$ cat src/rtl/tag_frame_assembler.sv
// Collects decoded tag bits after a preamble into a FRAME_BITS-wide frame (MSB first),
// optionally checks the Gen2 CRC-16 and offers the result over a valid/ready handshake.
module tag_frame_assembler #(
    parameter int FRAME_BITS = 16,
    parameter int CHECK_CRC  = 0,
    parameter int TIMEOUT    = 255,
    parameter int BANK_WIDTH = 4
) (
    input  logic                  clk,
    input  logic                  rst_n,
    input  logic                  preamble_detected,
    input  logic                  in_dat,
    input  logic                  in_vld,
    input  logic [BANK_WIDTH-1:0] in_bank,
    output logic [FRAME_BITS-1:0] frame_dat,
    output logic [BANK_WIDTH-1:0] frame_bank,
    output logic                  frame_crc_ok,
    output logic                  frame_vld,
    input  logic                  frame_rdy,
    output logic                  timeout_err,
    output logic [7:0]            drop_cnt
);

    localparam int CNT_W = $clog2(FRAME_BITS + 1);
    localparam int TO_W  = $clog2(TIMEOUT + 1);

    typedef enum logic [1:0] {IDLE, COLLECT, HOLD} state_t;

    state_t                state, state_next;
    logic                  pre_q;
    logic                  start;
    logic [FRAME_BITS-1:0] shift_q, shift_next;
    logic [CNT_W-1:0]      bit_cnt;
    logic [TO_W-1:0]       to_cnt;
    logic [15:0]           crc_q, crc_next;
    logic                  last_bit, to_expire;
    logic                  load, accept, done, abort, drop;

    assign start      = preamble_detected & ~pre_q;
    assign shift_next = {shift_q[FRAME_BITS-2:0], in_dat};
    assign crc_next   = {crc_q[14:0], 1'b0} ^ ((crc_q[15] ^ in_dat) ? 16'h1021 : 16'h0000);
    assign last_bit   = (bit_cnt == CNT_W'(FRAME_BITS - 1));
    assign to_expire  = (to_cnt == TO_W'(TIMEOUT - 1));

    always_ff @(posedge clk or negedge rst_n) begin
        if (!rst_n) state <= IDLE;
        else        state <= state_next;
    end

    // NOTE: every output of this block gets a default first so no path leaves a value held (no latches).
    always_comb begin
        state_next = state;
        load       = 1'b0;
        accept     = 1'b0;
        done       = 1'b0;
        abort      = 1'b0;
        drop       = 1'b0;
        case (state)
            IDLE: begin
                if (start) begin
                    load       = 1'b1;
                    state_next = COLLECT;
                end
            end
            COLLECT: begin
                // A fresh preamble outranks everything, including the final bit of the frame.
                if (start) begin
                    load = 1'b1;
                end else if (in_vld) begin
                    accept = 1'b1;
                    if (last_bit) begin
                        done       = 1'b1;
                        state_next = HOLD;
                    end
                end else if (to_expire) begin
                    abort      = 1'b1;
                    state_next = IDLE;
                end
            end
            HOLD: begin
                if (frame_rdy) begin
                    load       = start;
                    state_next = start ? COLLECT : IDLE;
                end else if (start) begin
                    drop = 1'b1;
                end
            end
            default: state_next = IDLE;
        endcase
    end

    // NOTE: the shift register is reset too, so a partial frame never survives a reset.
    always_ff @(posedge clk or negedge rst_n) begin
        if (!rst_n) begin
            pre_q        <= 1'b0;
            shift_q      <= '0;
            bit_cnt      <= '0;
            to_cnt       <= '0;
            crc_q        <= 16'hFFFF;
            frame_dat    <= '0;
            frame_bank   <= '0;
            frame_crc_ok <= 1'b0;
            frame_vld    <= 1'b0;
            timeout_err  <= 1'b0;
            drop_cnt     <= '0;
        end else begin
            pre_q       <= preamble_detected;
            timeout_err <= abort;
            if (load) begin
                bit_cnt    <= '0;
                to_cnt     <= '0;
                crc_q      <= 16'hFFFF;
                frame_bank <= in_bank;
            end else if (accept) begin
                shift_q <= shift_next;
                crc_q   <= crc_next;
                bit_cnt <= bit_cnt + 1'b1;
                to_cnt  <= '0;
            end else if (state == COLLECT && to_cnt != TO_W'(TIMEOUT)) begin
                to_cnt <= to_cnt + 1'b1;
            end

            if (done) begin
                frame_dat    <= shift_next;
                frame_crc_ok <= (CHECK_CRC != 0) ? (crc_next == 16'h1D0F) : 1'b1;
                frame_vld    <= 1'b1;
            end else if (state == HOLD && frame_rdy) begin
                frame_vld <= 1'b0;
            end

            if (drop && drop_cnt != 8'hFF) drop_cnt <= drop_cnt + 1'b1;
        end
    end

endmodule

$ cat config.mk
export PLATFORM = asap7
export DESIGN_NAME = tag_frame_assembler
export DESIGN_NICKNAME = d
export VERILOG_FILES = /design/src/rtl/tag_frame_assembler.sv
export SDC_FILE = /design/constraint.sdc
export NUM_CORES = 1
export LEC_CHECK = 0
export BUFFER_PORTS_ARGS = -buffer_cell BUFx2_ASAP7_75t_R
export CORE_UTILIZATION = 45
export CORNER = BC
export CTS_BUF_LIST = BUFx2_ASAP7_75t_R
export CTS_CLUSTER_DIAMETER = 25
export CTS_CLUSTER_SIZE = 10
export DETAILED_ROUTE_END_ITERATION = 8
export PLACE_DENSITY_LB_ADDON = 0.25
export SLEW_MARGIN = 20
export SYNTH_ARGS = -nofsm -noshare
export SYNTH_HDL_FRONTEND = slang
export SYNTH_SLANG_ARGS = --single-unit
$ cat constraint.sdc
# times in ps, capacitances in fF
create_clock -name clk -period 575 [get_ports clk]
set_clock_uncertainty 20 [all_clocks]
set_input_delay 86.25 -clock clk [delete_from_list [all_inputs] [get_ports clk]]
set_output_delay 86.25 -clock clk [all_outputs]
set_load 3 [all_outputs]
**After elaboration in Yosys (flattened, before gate mapping)**

Cells that the tools add are included.
Widths: inputs -> output; s select.

- Bits in registers: 62
- Output and inout bits: 31

- Add/subtract/negate cells: 3
- Eq/ne operators: 11
- Muxes and demuxes: 31
- Bitwise logic cells: 3
- Reductions and logical operators: 10

Operators with widths:

| operator | number |
|---|---|
| $mux 8 | 3 |
| $mux 1 | 18 |
| $add 8x1->8 const B | 2 |
| $ne 8x8->1 const B | 2 |
| $mux 2 | 6 |
| $mux 5 | 2 |
| $eq 8x8->1 const B | 1 |
| $ne 2x2->1 const B | 3 |
| $ne 3x3->1 const B | 2 |
| $pmux 2 s3 | 1 |
| $add 5x1->5 const B | 1 |
| $eq 5x4->1 const B | 1 |
| $reduce_and 5->1 | 1 |
| $reduce_bool 2->1 | 2 |
| $logic_and 1x1->1 | 3 |
| $reduce_bool 3->1 | 1 |
| $eq 2x1->1 const B | 1 |
| $eq 2x2->1 const B | 1 |
| $logic_not 2->1 | 1 |
| $not 1->1 | 2 |
| $pmux 1 s2 | 1 |
| $reduce_and 2->1 | 1 |
| $reduce_or 2->1 | 1 |
| $and 1x1->1 | 1 |

**Longest topological paths before layout**

Gate-level depths: netlist of the first run.

- Word-level depth: 6
- Depth in mapped cells: 6

**Worst setup path after synthesis of the first run**

No wires, ideal clock.

- Kind: input to register
- Start point: input preamble_detected
- End point: register bit_cnt[3]
- Library setup time: 14.7 ps
- Arrival time: 186.8 ps
- Required time: 540.3 ps
- Slack: 353.5 ps
- Stages on the path: 5
- Path buffers: 1
- Cells stage by stage: NAND2x2 AND5x2 BUFx3 XNOR2x2 AND2x2

- Word-level cells in the longest chain between the ends: 4
- Elaborated cells on any way between the ends: 8
- Those cells by class: 6 x mux; 1 x bitwise; 1 x reduce/logical

Ends and longest elaborated chain:

| element | RTL line | RTL |
|---|---|---|
| start: declaration | 11 | `input logic preamble_detected,` |
| $and 1x1->1 (*) | 39 | `assign start = preamble_detected & ~pre_q;` |
| $mux 1, on equally long branches | 60, 67, 81 |  |
| $pmux 1 s2 / $mux 1 (equally long branches) | 58 | `case (state)` |
| $mux 5 / $reduce_bool 2->1 (equally long branches) | n/a |  |
| end signal: assignment | 117 | `bit_cnt <= bit_cnt + 1'b1;` |
| end: declaration | 33 | `logic [CNT_W-1:0] bit_cnt;` |

Every way passes the cells marked *; elsewhere a longest branch is shown, timed or not.
A chain may end at the register's enable or synchronous reset.

**Worst setup path after layout of the first run**

- Start point: register state[1]
- End point: register bit_cnt[2]

- Word-level cells in the longest chain between the ends: 4
- Elaborated cells on any way between the ends: 8
- Those cells by class: 2 x eq/ne; 3 x mux; 3 x reduce/logical

Ends and longest elaborated chain:

| element | RTL line | RTL |
|---|---|---|
| start: declaration | 29 | `state_t state, state_next;` |
| start signal: assignment | 47 | `else state <= state_next;` |
| $eq 2x1->1 / $logic_not 2->1 (equally long branches) | 58 |  |
| $reduce_or 2->1 (no line) | n/a |  |
| $pmux 1 s2 | 58 |  |
| $mux 5 / $reduce_bool 2->1 (equally long branches) | n/a |  |

Several ways; a longest one is shown, not always the timed one.

==> impl_metrics.tcl, run 1 <==
set metrics [dict create \
    outcome "finished clean" \
    synth_comb_area_leader "simple AND/OR/NAND/NOR gates" \
    start_util_pct 46.6 \
    synth_area_um2 42.8 \
    worst-r2r-setup-slack_ps 332 \
    die_h_um 11.7 \
    slowest_delay_ps 75 \
    grt_pass1_vias 2480 \
    cp.arrival_ps 254 \
    layout.nets 383 \
    async_flop_share_pct 100 \
    clock_sinks 62 \
    die-area_um2 138 \
    yosysTopAreaCell "DFFASRHQNx1" \
    wire_per_inst_um 1.50 \
    routed_wl_um 672 \
    required_ps 585 \
    critPathKind "reg2reg" \
    io_buffers 40 \
    reg2regPathDepth 4 \
    core_um2 91.9 \
    ant_nets 0 \
    cp.buffers_inverters 1 \
    grt_max_degree 63 \
    ctsResizeCount 0 \
    synth-simple-area-share_pct 19.9 \
    synth-xor-area-share_pct 2.69 \
    setup-tns-final_ps 0 \
    synth_cells 271 \
    ir_drop_v 0.00159 \
    period_minus_slack_ps 243 \
    pin_count 41 \
    finalHoldViolations 0 \
    grt_overflow 0 \
    dpl_cell_area_um2 49.5 \
    worstSkewPairLatency_ps 45 \
    gp_congestion 0.525 \
    regArea_um2 23.5 \
    synth-compound-area-share_pct 15.7 \
    synth-main-ff-cell "DFFASRHQNx1" \
    whs_ps 19.3 \
    avgViaCountPerCell 5.99 \
    slew_viol_final 0 \
    power_density_nw_per_um2 6000 \
    first_pass_iters 3 \
    cts-root-buf "BUFx2" \
    hold_depth 1 \
    vias 2679 \
    fin_util_pct 55.0 \
    r2r-start "state[1]" \
    drive_above_1_share_pct 26.3 \
    antenna_cells 0 \
    yosys_warnings 1 \
    yosys-top-cells-area "DFFASRHQNx1 55%, AOI21x1 8.7%, AND3x1 5.1%" \
    grt_pass1_wl_um 1130 \
    startpoint_type "register" \
    core.rowCount 35 \
    postCtsSetupBuffers 0 \
    fmax_mhz 4110 \
    hold_start "frame_dat[9]" \
    cts_hold_buf 0 \
    cp_cell_sequence "INVx1 > OR4x1 > OA21x2 > NOR3x1" \
    synth.top_cell.area_share_pct 55.0 \
    cts_tree "done" \
    setup_viol 0 \
    synth-adder-area-share_pct 0 \
    maxCapViolCount 0 \
    cts-htree-levels 3 \
    rsz0062_at_grt "false" \
    synth_seq_cells 62 \
    synthDistinctLibCells 31 \
    multi_input_area_um2 16.4 \
    clock_path_buffers 2 \
    slew_headroom_pct 35.7 \
    p_leak_nw 25.6 \
    yosysSeqAreaShare_pct 55.0 \
    holdPathEnd "frame_dat[9]" \
    period_share_pct 42.3 \
    rr_endpoint "bit_cnt[2]" \
    drt-initial-drc-count 73 \
    crit_fanout 17 \
    hp-class "reg2reg" \
    dp_hpwl_um 468 \
    nFillCells 510 \
    stdcell_area_um2 50.5 \
    clk_pin_slew_ps 23 \
    crit_slowest_cell "OR4x1" \
    cp_top_family "simple AND/OR/NAND/NOR gates" \
    grtUsageTotal_pct 6.29 \
    syn_area_per_cell_um2 0.158 \
    area_growth_pct 18.1 \
    end_kind "register" \
    die_x_um 11.7 \
    drc 0 \
    tightest_slew_ps 206 \
    cts_buffers 9 \
]
logic make-up (layout without fill, tap and decap cells):
group | after synthesis | after routing
AND/OR/NAND/NOR | 88 | 88
flip-flops | 62 | 62
AO/OA/AOI/OAI | 60 | 60
XOR/XNOR | 7 | 7
buffers and inverters | 53 | 98
other | 1 | 62
layer usage:
layer  global-route usage, %  wire (um)  share of wire (%)  up-vias
M7                         0          0                  0        -
M6                         0          0                  0        0
M5                      2.03         21                3.1        0
M4                      2.86         68                 10       25
M3                      11.7        315                 47      119
M2                      14.7        266                 40     1494
M1                         -          -                  -     1041
stage by stage:
step                cells  setup slack, ps  power (mW)
floorplan             332              354       0.211
global placement      432              293       0.222
detailed placement    432              290       0.222
CTS                   447              331       0.305
global route          447              327       0.313
finish                447              332       0.303
synth_stat cells, types with 4 or more instances:
cell type / count
BUFx3: 5
XNOR2x2: 5
AND2x2: 22
NAND2x1: 5
OAI21x1: 5
OR3x1: 7
NOR2x1: 5
OA211x2: 4
AOI21x1: 32
OR4x1: 9
AND3x1: 25
INVx1: 42
AO21x1: 11
DFFASRHQNx1: 62
OA21x2: 5
layout by cell type, fill, tap and decap left out:
| cell | instances |
|---|---|
| TIEHIx1 | 62 |
| NAND2x2 | 2 |
| INVx3 | 1 |
| OR5x1 | 2 |
| OA22x2 | 1 |
| INVx1 | 42 |
| XNOR2x1 | 2 |
| AND5x1 | 2 |
| INVx4 | 1 |
| AO21x1 | 11 |
| BUFx2 | 50 |
| AND3x1 | 25 |
| OA21x2 | 5 |
| AND4x1 | 2 |
| AND5x2 | 1 |
| NOR3x1 | 3 |
| NOR2x1 | 5 |
| OR3x1 | 7 |
| INVx2 | 4 |
| AOI221x1 | 1 |
| OR2x2 | 3 |
| XNOR2x2 | 5 |
| NAND2x1 | 5 |
| AO32x1 | 1 |
| OAI21x1 | 5 |
| OA211x2 | 4 |
| AND2x2 | 22 |
| DFFASRHQNx1 | 62 |
| AOI21x1 | 32 |
| OR4x1 | 9 |
worst max path at each step:
stage	from	to	depth (start not counted)
2_1_floorplan	preamble_detected	bit_cnt[3]	5
3_3_place_gp	preamble_detected	to_cnt[1]	5
3_5_place_dp	preamble_detected	to_cnt[2]	5
4_1_cts	drop_cnt[0]	drop_cnt[0]	2
5_1_grt	state[0]	to_cnt[1]	4
6_report	state[1]	bit_cnt[2]	4
registers in the layout (all words and copies together), names as in the netlist:
register	cells
frame_bank	4
frame_dat	16
bit_cnt	5
pre_q	1
to_cnt	8
shift_q	15
state	2
frame_vld	1
timeout_err	1
frame_crc_ok	1
drop_cnt	8
area by class of cell:
cell class	instances	share of cell area, %
Timing Repair Buffer	40	5.77
Multi-Input combinational cell	155	32.4
Tie cell	62	5.37
Clock buffer	10	1.44
Sequential cell	62	46.5
Clock inverter	5	0.635
Inverter	43	3.78
Tap cell	70	4.04
report_power, final:
part           leakage [nW]  internal [mW]  switching (mW)
clock network         0.631         0.0262          0.0586
logic                  17.7         0.0207          0.0258
registers              7.30          0.152          0.0199
Power figures use the tool's default switching activity.
==> inputs of run 2 (changes only) <==
==> constraint.sdc (replaced) <==
# times in ps, capacitances in fF
create_clock -name clk -period 250 [get_ports clk]
set_clock_uncertainty 20 [all_clocks]
set_input_delay 37.5 -clock clk [delete_from_list [all_inputs] [get_ports clk]]
set_output_delay 37.5 -clock clk [all_outputs]
set_load 3 [all_outputs]
==> run 2 against run 1 <==
Fmax increased by 15%. Die area unchanged. Cell count increased by 4.9%. Design area increased by 3.6%. Sequential power increased by 130%. Hold slack got worse by 17 ps. Sequential share of layout area decreased by 1.6 points. Critical path depth unchanged. Core utilization increased by 2.0 points. Power increased by 140%. First-iteration DRC count increased by 4.1%. Register-to-register slack got worse by 290 ps. Largest power group unchanged.
==> impl_metrics.tcl, run 2 (synthesis results as in run 1) <==
set metrics [dict create \
    io_buffers 40 \
    die-area_um2 138 \
    drive_above_1_share_pct 30.3 \
    grt_overflow 0 \
    end_kind "register" \
    cts_buffers 9 \
    core.rowCount 35 \
    slowest_delay_ps 60 \
    layout_common_cells "66 x BUFx2, 62 x DFFASRHQNx1, 62 x TIEHIx1, 42 x INVx1, 32 x AOI21x1" \
    cts-htree-levels 3 \
    fin_cells 469 \
    required_ps 264 \
    period_minus_slack_ps 212 \
    avgViaCountPerCell 5.98 \
    slew_viol_final 0 \
    largest_reg_flops 16 \
    core_um2 91.9 \
    grt_max_degree 37 \
    die_h_um 11.7 \
    grt_pass1_wl_um 1210 \
    wire_per_inst_um 1.52 \
    cts-root-buf "BUFx2" \
    cp_cell_sequence "INVx3 > OR4x1 > OR3x1 > XNOR2x2" \
    setup-tns-final_ps 0 \
    maxCapViolCount 0 \
    ir_drop_v 0.00288 \
    worstSkewPairLatency_ps 47 \
    cts_tree "done" \
    ant_nets 0 \
    start_util_pct 46.6 \
    rsz0062_at_grt "false" \
    postCtsSetupBuffers 0 \
    gp_congestion 0.515 \
    hold_depth 4 \
    p_leak_nw 27.0 \
    finalHoldViolations 0 \
    setup_viol 0 \
    startpoint_type "register" \
    cp_top_family "simple AND/OR/NAND/NOR gates" \
    top_register "frame_dat" \
    vias 2803 \
    worst-r2r-setup-slack_ps 38 \
    antenna_cells 0 \
    hp-class "in2reg" \
    crit_fanout 10 \
    cp.buffers_inverters 1 \
    drt-initial-drc-count 76 \
    routed_wl_um 715 \
    drc 0 \
    die_x_um 11.7 \
    place_inst 436 \
    reg.largest.list "frame_dat: 16 flops, shift_q: 15 flops" \
    clock_path_buffers 2 \
    area_growth_pct 22.4 \
    pin_count 41 \
    critPathKind "reg2reg" \
    dp_hpwl_um 512 \
    slew_headroom_pct 73.1 \
    tightest_slew_ps 86.2 \
    crit_cells 4 \
    crit_slowest_cell "DFFASRHQNx1" \
    layout_commonest_cell "BUFx2" \
    grt_pass1_vias 2702 \
    cp.arrival_ps 226 \
    first_pass_iters 3 \
    fmax_mhz 4730 \
    layout.nets 404 \
    power_density_nw_per_um2 13900 \
    clock_sinks 62 \
    reg2regPathDepth 4 \
    outcome "finished clean" \
    period_share_pct 84.6 \
    clk_pin_slew_ps 23 \
    grtUsageTotal_pct 6.81 \
]
## run 2: changes by cell type in the layout (fill, tap and decap cells not counted), sizes merged
cell / before / now
BUF: 50 / 70
INV: 48 / 50
## run 2: path summary, 6_finish.rpt
check                           from     endpoint
max in group asynchronous      rst_n  drop_cnt[1]
setup / recovery            state[0]  drop_cnt[1]
setup reg to reg            state[0]  drop_cnt[1]
min in group asynchronous      rst_n   shift_q[8]
hold reg to reg            frame_vld    frame_vld
hold / removal             frame_rdy     state[1]
## run 2: area by class of cell
class	instances	area [um^2]
multi-input combinational	155	16.4
clock buffer	9	0.656
inverter	43	1.91
timing repair buffer	61	4.56
tie	62	2.71
clock inverter	7	0.583
tap	70	2.04
fill	534	39.5
sequential	62	23.5
## run 2: repair_timing
| action | 4_1_cts | 5_1_grt |
|---|---|---|
| resized for setup | 0 | 0 |
| hold buffers | 14 | 3 |
| hold endpoints to repair | 36 | 3 |
## run 2: per-layer routing
layer  wire (um)  vias to the layer above  track usage (%)
M6             0                        0                0
M5            28                        0             2.90
M1             -                     1084                -
M4            68                       29             2.57
M3           340                      121             12.9
M2           278                     1569             15.3
M7             0                        -                0
## run 2: report_power, final
part	switching [mW]	leakage, nW	total (mW)	internal, mW
sequential	0.0448	7.30	0.394	0.349
combinational	0.0622	18.9	0.116	0.0538
clock	0.153	0.815	0.218	0.0654
## run 2: tightest hold or removal path, stage by stage
cell	delay [ps]
BUFx2	10
BUFx2	15
OR3x1	13
NAND2x1	5
## run 2: per-stage QoR
step	total power, mW	setup WS, ps	instance area [um^2]	utilization (%)	hold WS, ps
final	0.728	38.5	52.4	57.0	2.80
after global routing	0.753	31.8	52.4	57.0	0.304
after CTS	0.731	38.9	52.1	56.8	0.148
after detailed placement	0.514	41.5	49.9	54.3	19.4
after global placement	0.512	45.1	49.9	54.3	18.3
after floorplan	0.485	58.4	45.4	-	0.597
==> inputs of run 3 (changes only) <==
==> constraint.sdc (replaced) <==
# times in ps, capacitances in fF
create_clock -name clk -period 180 [get_ports clk]
set_clock_uncertainty 20 [all_clocks]
set_input_delay 27 -clock clk [delete_from_list [all_inputs] [get_ports clk]]
set_output_delay 27 -clock clk [all_outputs]
set_load 3 [all_outputs]
==> run 3 against run 2 <==
The run now ends with negative setup slack unresolved. Design area up 14%. Sequential power up 36%. Flip-flop and latch count did not move. Hold slack lost 0.094 ps. Fmax grew 10%. Power up 47%. Critical path depth is 1 higher. Sequential share of layout area decreased by 5.4 points. Cell count rose by 14%. Core utilization rose by 7.9 points. First-iteration DRC count up 14%. Via count up 13%.
==> impl_metrics.tcl, run 3 (synthesis results as in run 1) <==
set metrics [dict create \
    outcome "finished with violations" \
    violations "negative setup slack" \
    drive_above_1_share_pct 42.5 \
    drc 0 \
    layout.nets 468 \
    avgViaCountPerCell 5.95 \
    cts_buffers 9 \
    slew_headroom_pct 84.6 \
    grt_overflow 0 \
    vias 3173 \
    dp_hpwl_um 552 \
    m2_length_um 303 \
    cts_tree "done" \
    nFillCells 485 \
    rsz0062_at_grt "true" \
    finalHoldViolations 0 \
    clkPwrFrac_pct 28.7 \
    hp-class "in2reg" \
    clk_pin_slew_ps 26 \
    crit_slowest_cell "DFFASRHQNx1" \
    critPathKind "reg2reg" \
    power_switching_mw 0.377 \
    period_share_pct 107 \
    grt_max_degree 31 \
    swShare_pct 35.3 \
    dr_wl_m3_um 399 \
    fin_util_pct 64.9 \
    crit_cells 5 \
    routed_wl_um 808 \
    cp_cell_sequence "NAND2x2 > AND5x2 > BUFx6f > XNOR2x2 > AND2x2" \
    setup_viol 51 \
    ir_drop_v 0.00599 \
    drt-initial-drc-count 87 \
    power_density_nw_per_um2 17900 \
    grt_pass1_wl_um 1340 \
    fmax_mhz 5210 \
    pwr-share-seq_pct 50.3 \
    area_growth_pct 39.3 \
    grtUsageTotal_pct 7.42 \
    worstSkewPairLatency_ps 46 \
    antenna_cells 0 \
    clock_sinks 62 \
    p_int_mw 0.690 \
    p_leak_nw 36.9 \
    cts-root-buf "BUFx2" \
    m4_length_um 76 \
    io_buffers 40 \
    ant_nets 0 \
    crit_fanout 5 \
    cp_top_family "simple AND/OR/NAND/NOR gates" \
    first_pass_iters 3 \
    end_kind "register" \
    start_util_pct 46.6 \
    clock_path_buffers 2 \
    reg.largest.list "frame_dat: 16 flops, shift_q: 15 flops" \
    cp.buffers_inverters 1 \
    hold_depth 5 \
    required_ps 193 \
    setup-tns-final_ps -297 \
    die_h_um 11.7 \
    layout_commonest_cell "BUFx2" \
    die_x_um 11.7 \
    gp_congestion 0.527 \
    maxCapViolCount 0 \
    wire_per_inst_um 1.52 \
    largest_reg_flops 16 \
    pwr-share-comb_pct 21.0 \
    cp.arrival_ps 205 \
    core_um2 91.9 \
    layout_setup_ws_ps -11.8 \
    die-area_um2 138 \
    startpoint_type "register" \
    slowest_delay_ps 52 \
    period_minus_slack_ps 192 \
    layout_common_cells "69 x BUFx2, 62 x DFFASRHQNx1, 62 x TIEHIx1, 45 x BUFx3, 35 x INVx1" \
    slew_viol_final 0 \
    grt_pass1_vias 2999 \
    core.rowCount 35 \
    cts-htree-levels 3 \
    reg2regPathDepth 5 \
    top_register "frame_dat" \
    tightest_slew_ps 49.4 \
    pin_count 41 \
]
## run 3: cell types whose count changed in the layout (fill, tap and decap cells not counted), moves of 2 or more
cell / delta
AND2x2: -2
AND2x4: +2
BUFx3: +42
INVx1: -7
INVx3: +2
INVx4: +2
INVx2: +4
BUFx2: +3
BUFx6f: +18
## run 3: area by class of cell
type                            count  area [um^2]  share of cell area, %
Clock buffer                        9        0.656                   1.10
Timing Repair Buffer              125         11.2                   18.8
Sequential cell                    62         23.5                   39.5
Inverter                           43         2.04                   3.43
Clock inverter                      7        0.598                   1.00
Tap cell                           70         2.04                   3.43
Multi-Input combinational cell    155         16.8                   28.2
Tie cell                           62         2.71                   4.55
## run 3: power by group through the flow
| stage | Clock, mW | Sequential [mW] | Combinational [mW] |
|---|---|---|---|
| 6_report | 0.306 | 0.536 | 0.224 |
| 5_1_grt | 0.327 | 0.541 | 0.235 |
| 3_5_place_dp | 0 | 0.551 | 0.188 |
| 2_1_floorplan | 0 | 0.553 | 0.124 |
| 3_3_place_gp | 0 | 0.550 | 0.185 |
| 4_1_cts | 0.310 | 0.537 | 0.207 |
## run 3: worst paths after layout
check,slack [ps],end,startpoint
worst min register to register,19,frame_dat[10],frame_dat[10]
max in group asynchronous,111,frame_bank[2],rst_n
worst min-delay path,3,frame_bank[3],in_bank[3]
worst max-delay path,-12,bit_cnt[3],pre_q
worst max register to register,-12,bit_cnt[3],pre_q
min in group asynchronous,6,to_cnt[0],rst_n
## run 3: worst min-delay path, cell delays in order
cell    delay, ps
BUFx2          10
BUFx2          12
BUFx2          12
AND3x1         10
AO21x1         12
## run 3: metal layers
metal | track usage, % | share of wire, % | vias to the layer above
M5 | 2.54 | 3.5 | 0
M7 | 0 | 0 | -
M1 | - | - | 1211
M3 | 14.7 | 49 | 188
M2 | 17.1 | 38 | 1741
M6 | 0 | 0 | 0
M4 | 2.25 | 9.4 | 33
## run 3: per-stage QoR
| step | total power, mW | std cells | area (um^2) | worst slack, ps | hold slack (ps) |
|---|---|---|---|---|---|
| after CTS | 1.05 | 519 | 57.8 | -11.4 | 1.00 |
| after global routing | 1.10 | 533 | 59.6 | -14.8 | 0.699 |
| after floorplan | 0.677 | 332 | 45.8 | -9.17 | -9.90 |
| after detailed placement | 0.738 | 468 | 53.3 | -9.34 | 12.1 |
| final | 1.07 | 533 | 59.6 | -11.8 | 2.70 |
| after global placement | 0.736 | 468 | 53.3 | -6.16 | 11.9 |
## run 3: what timing repair did
action | CTS | global route
setup buffers | 12 | 11
cloned | 2 | 1
setup endpoints to repair | 56 | 61
pin swaps | 12 | 19
resized for setup | 15 | 16
hold endpoints to repair | 73 | 2
hold buffers | 22 | 2
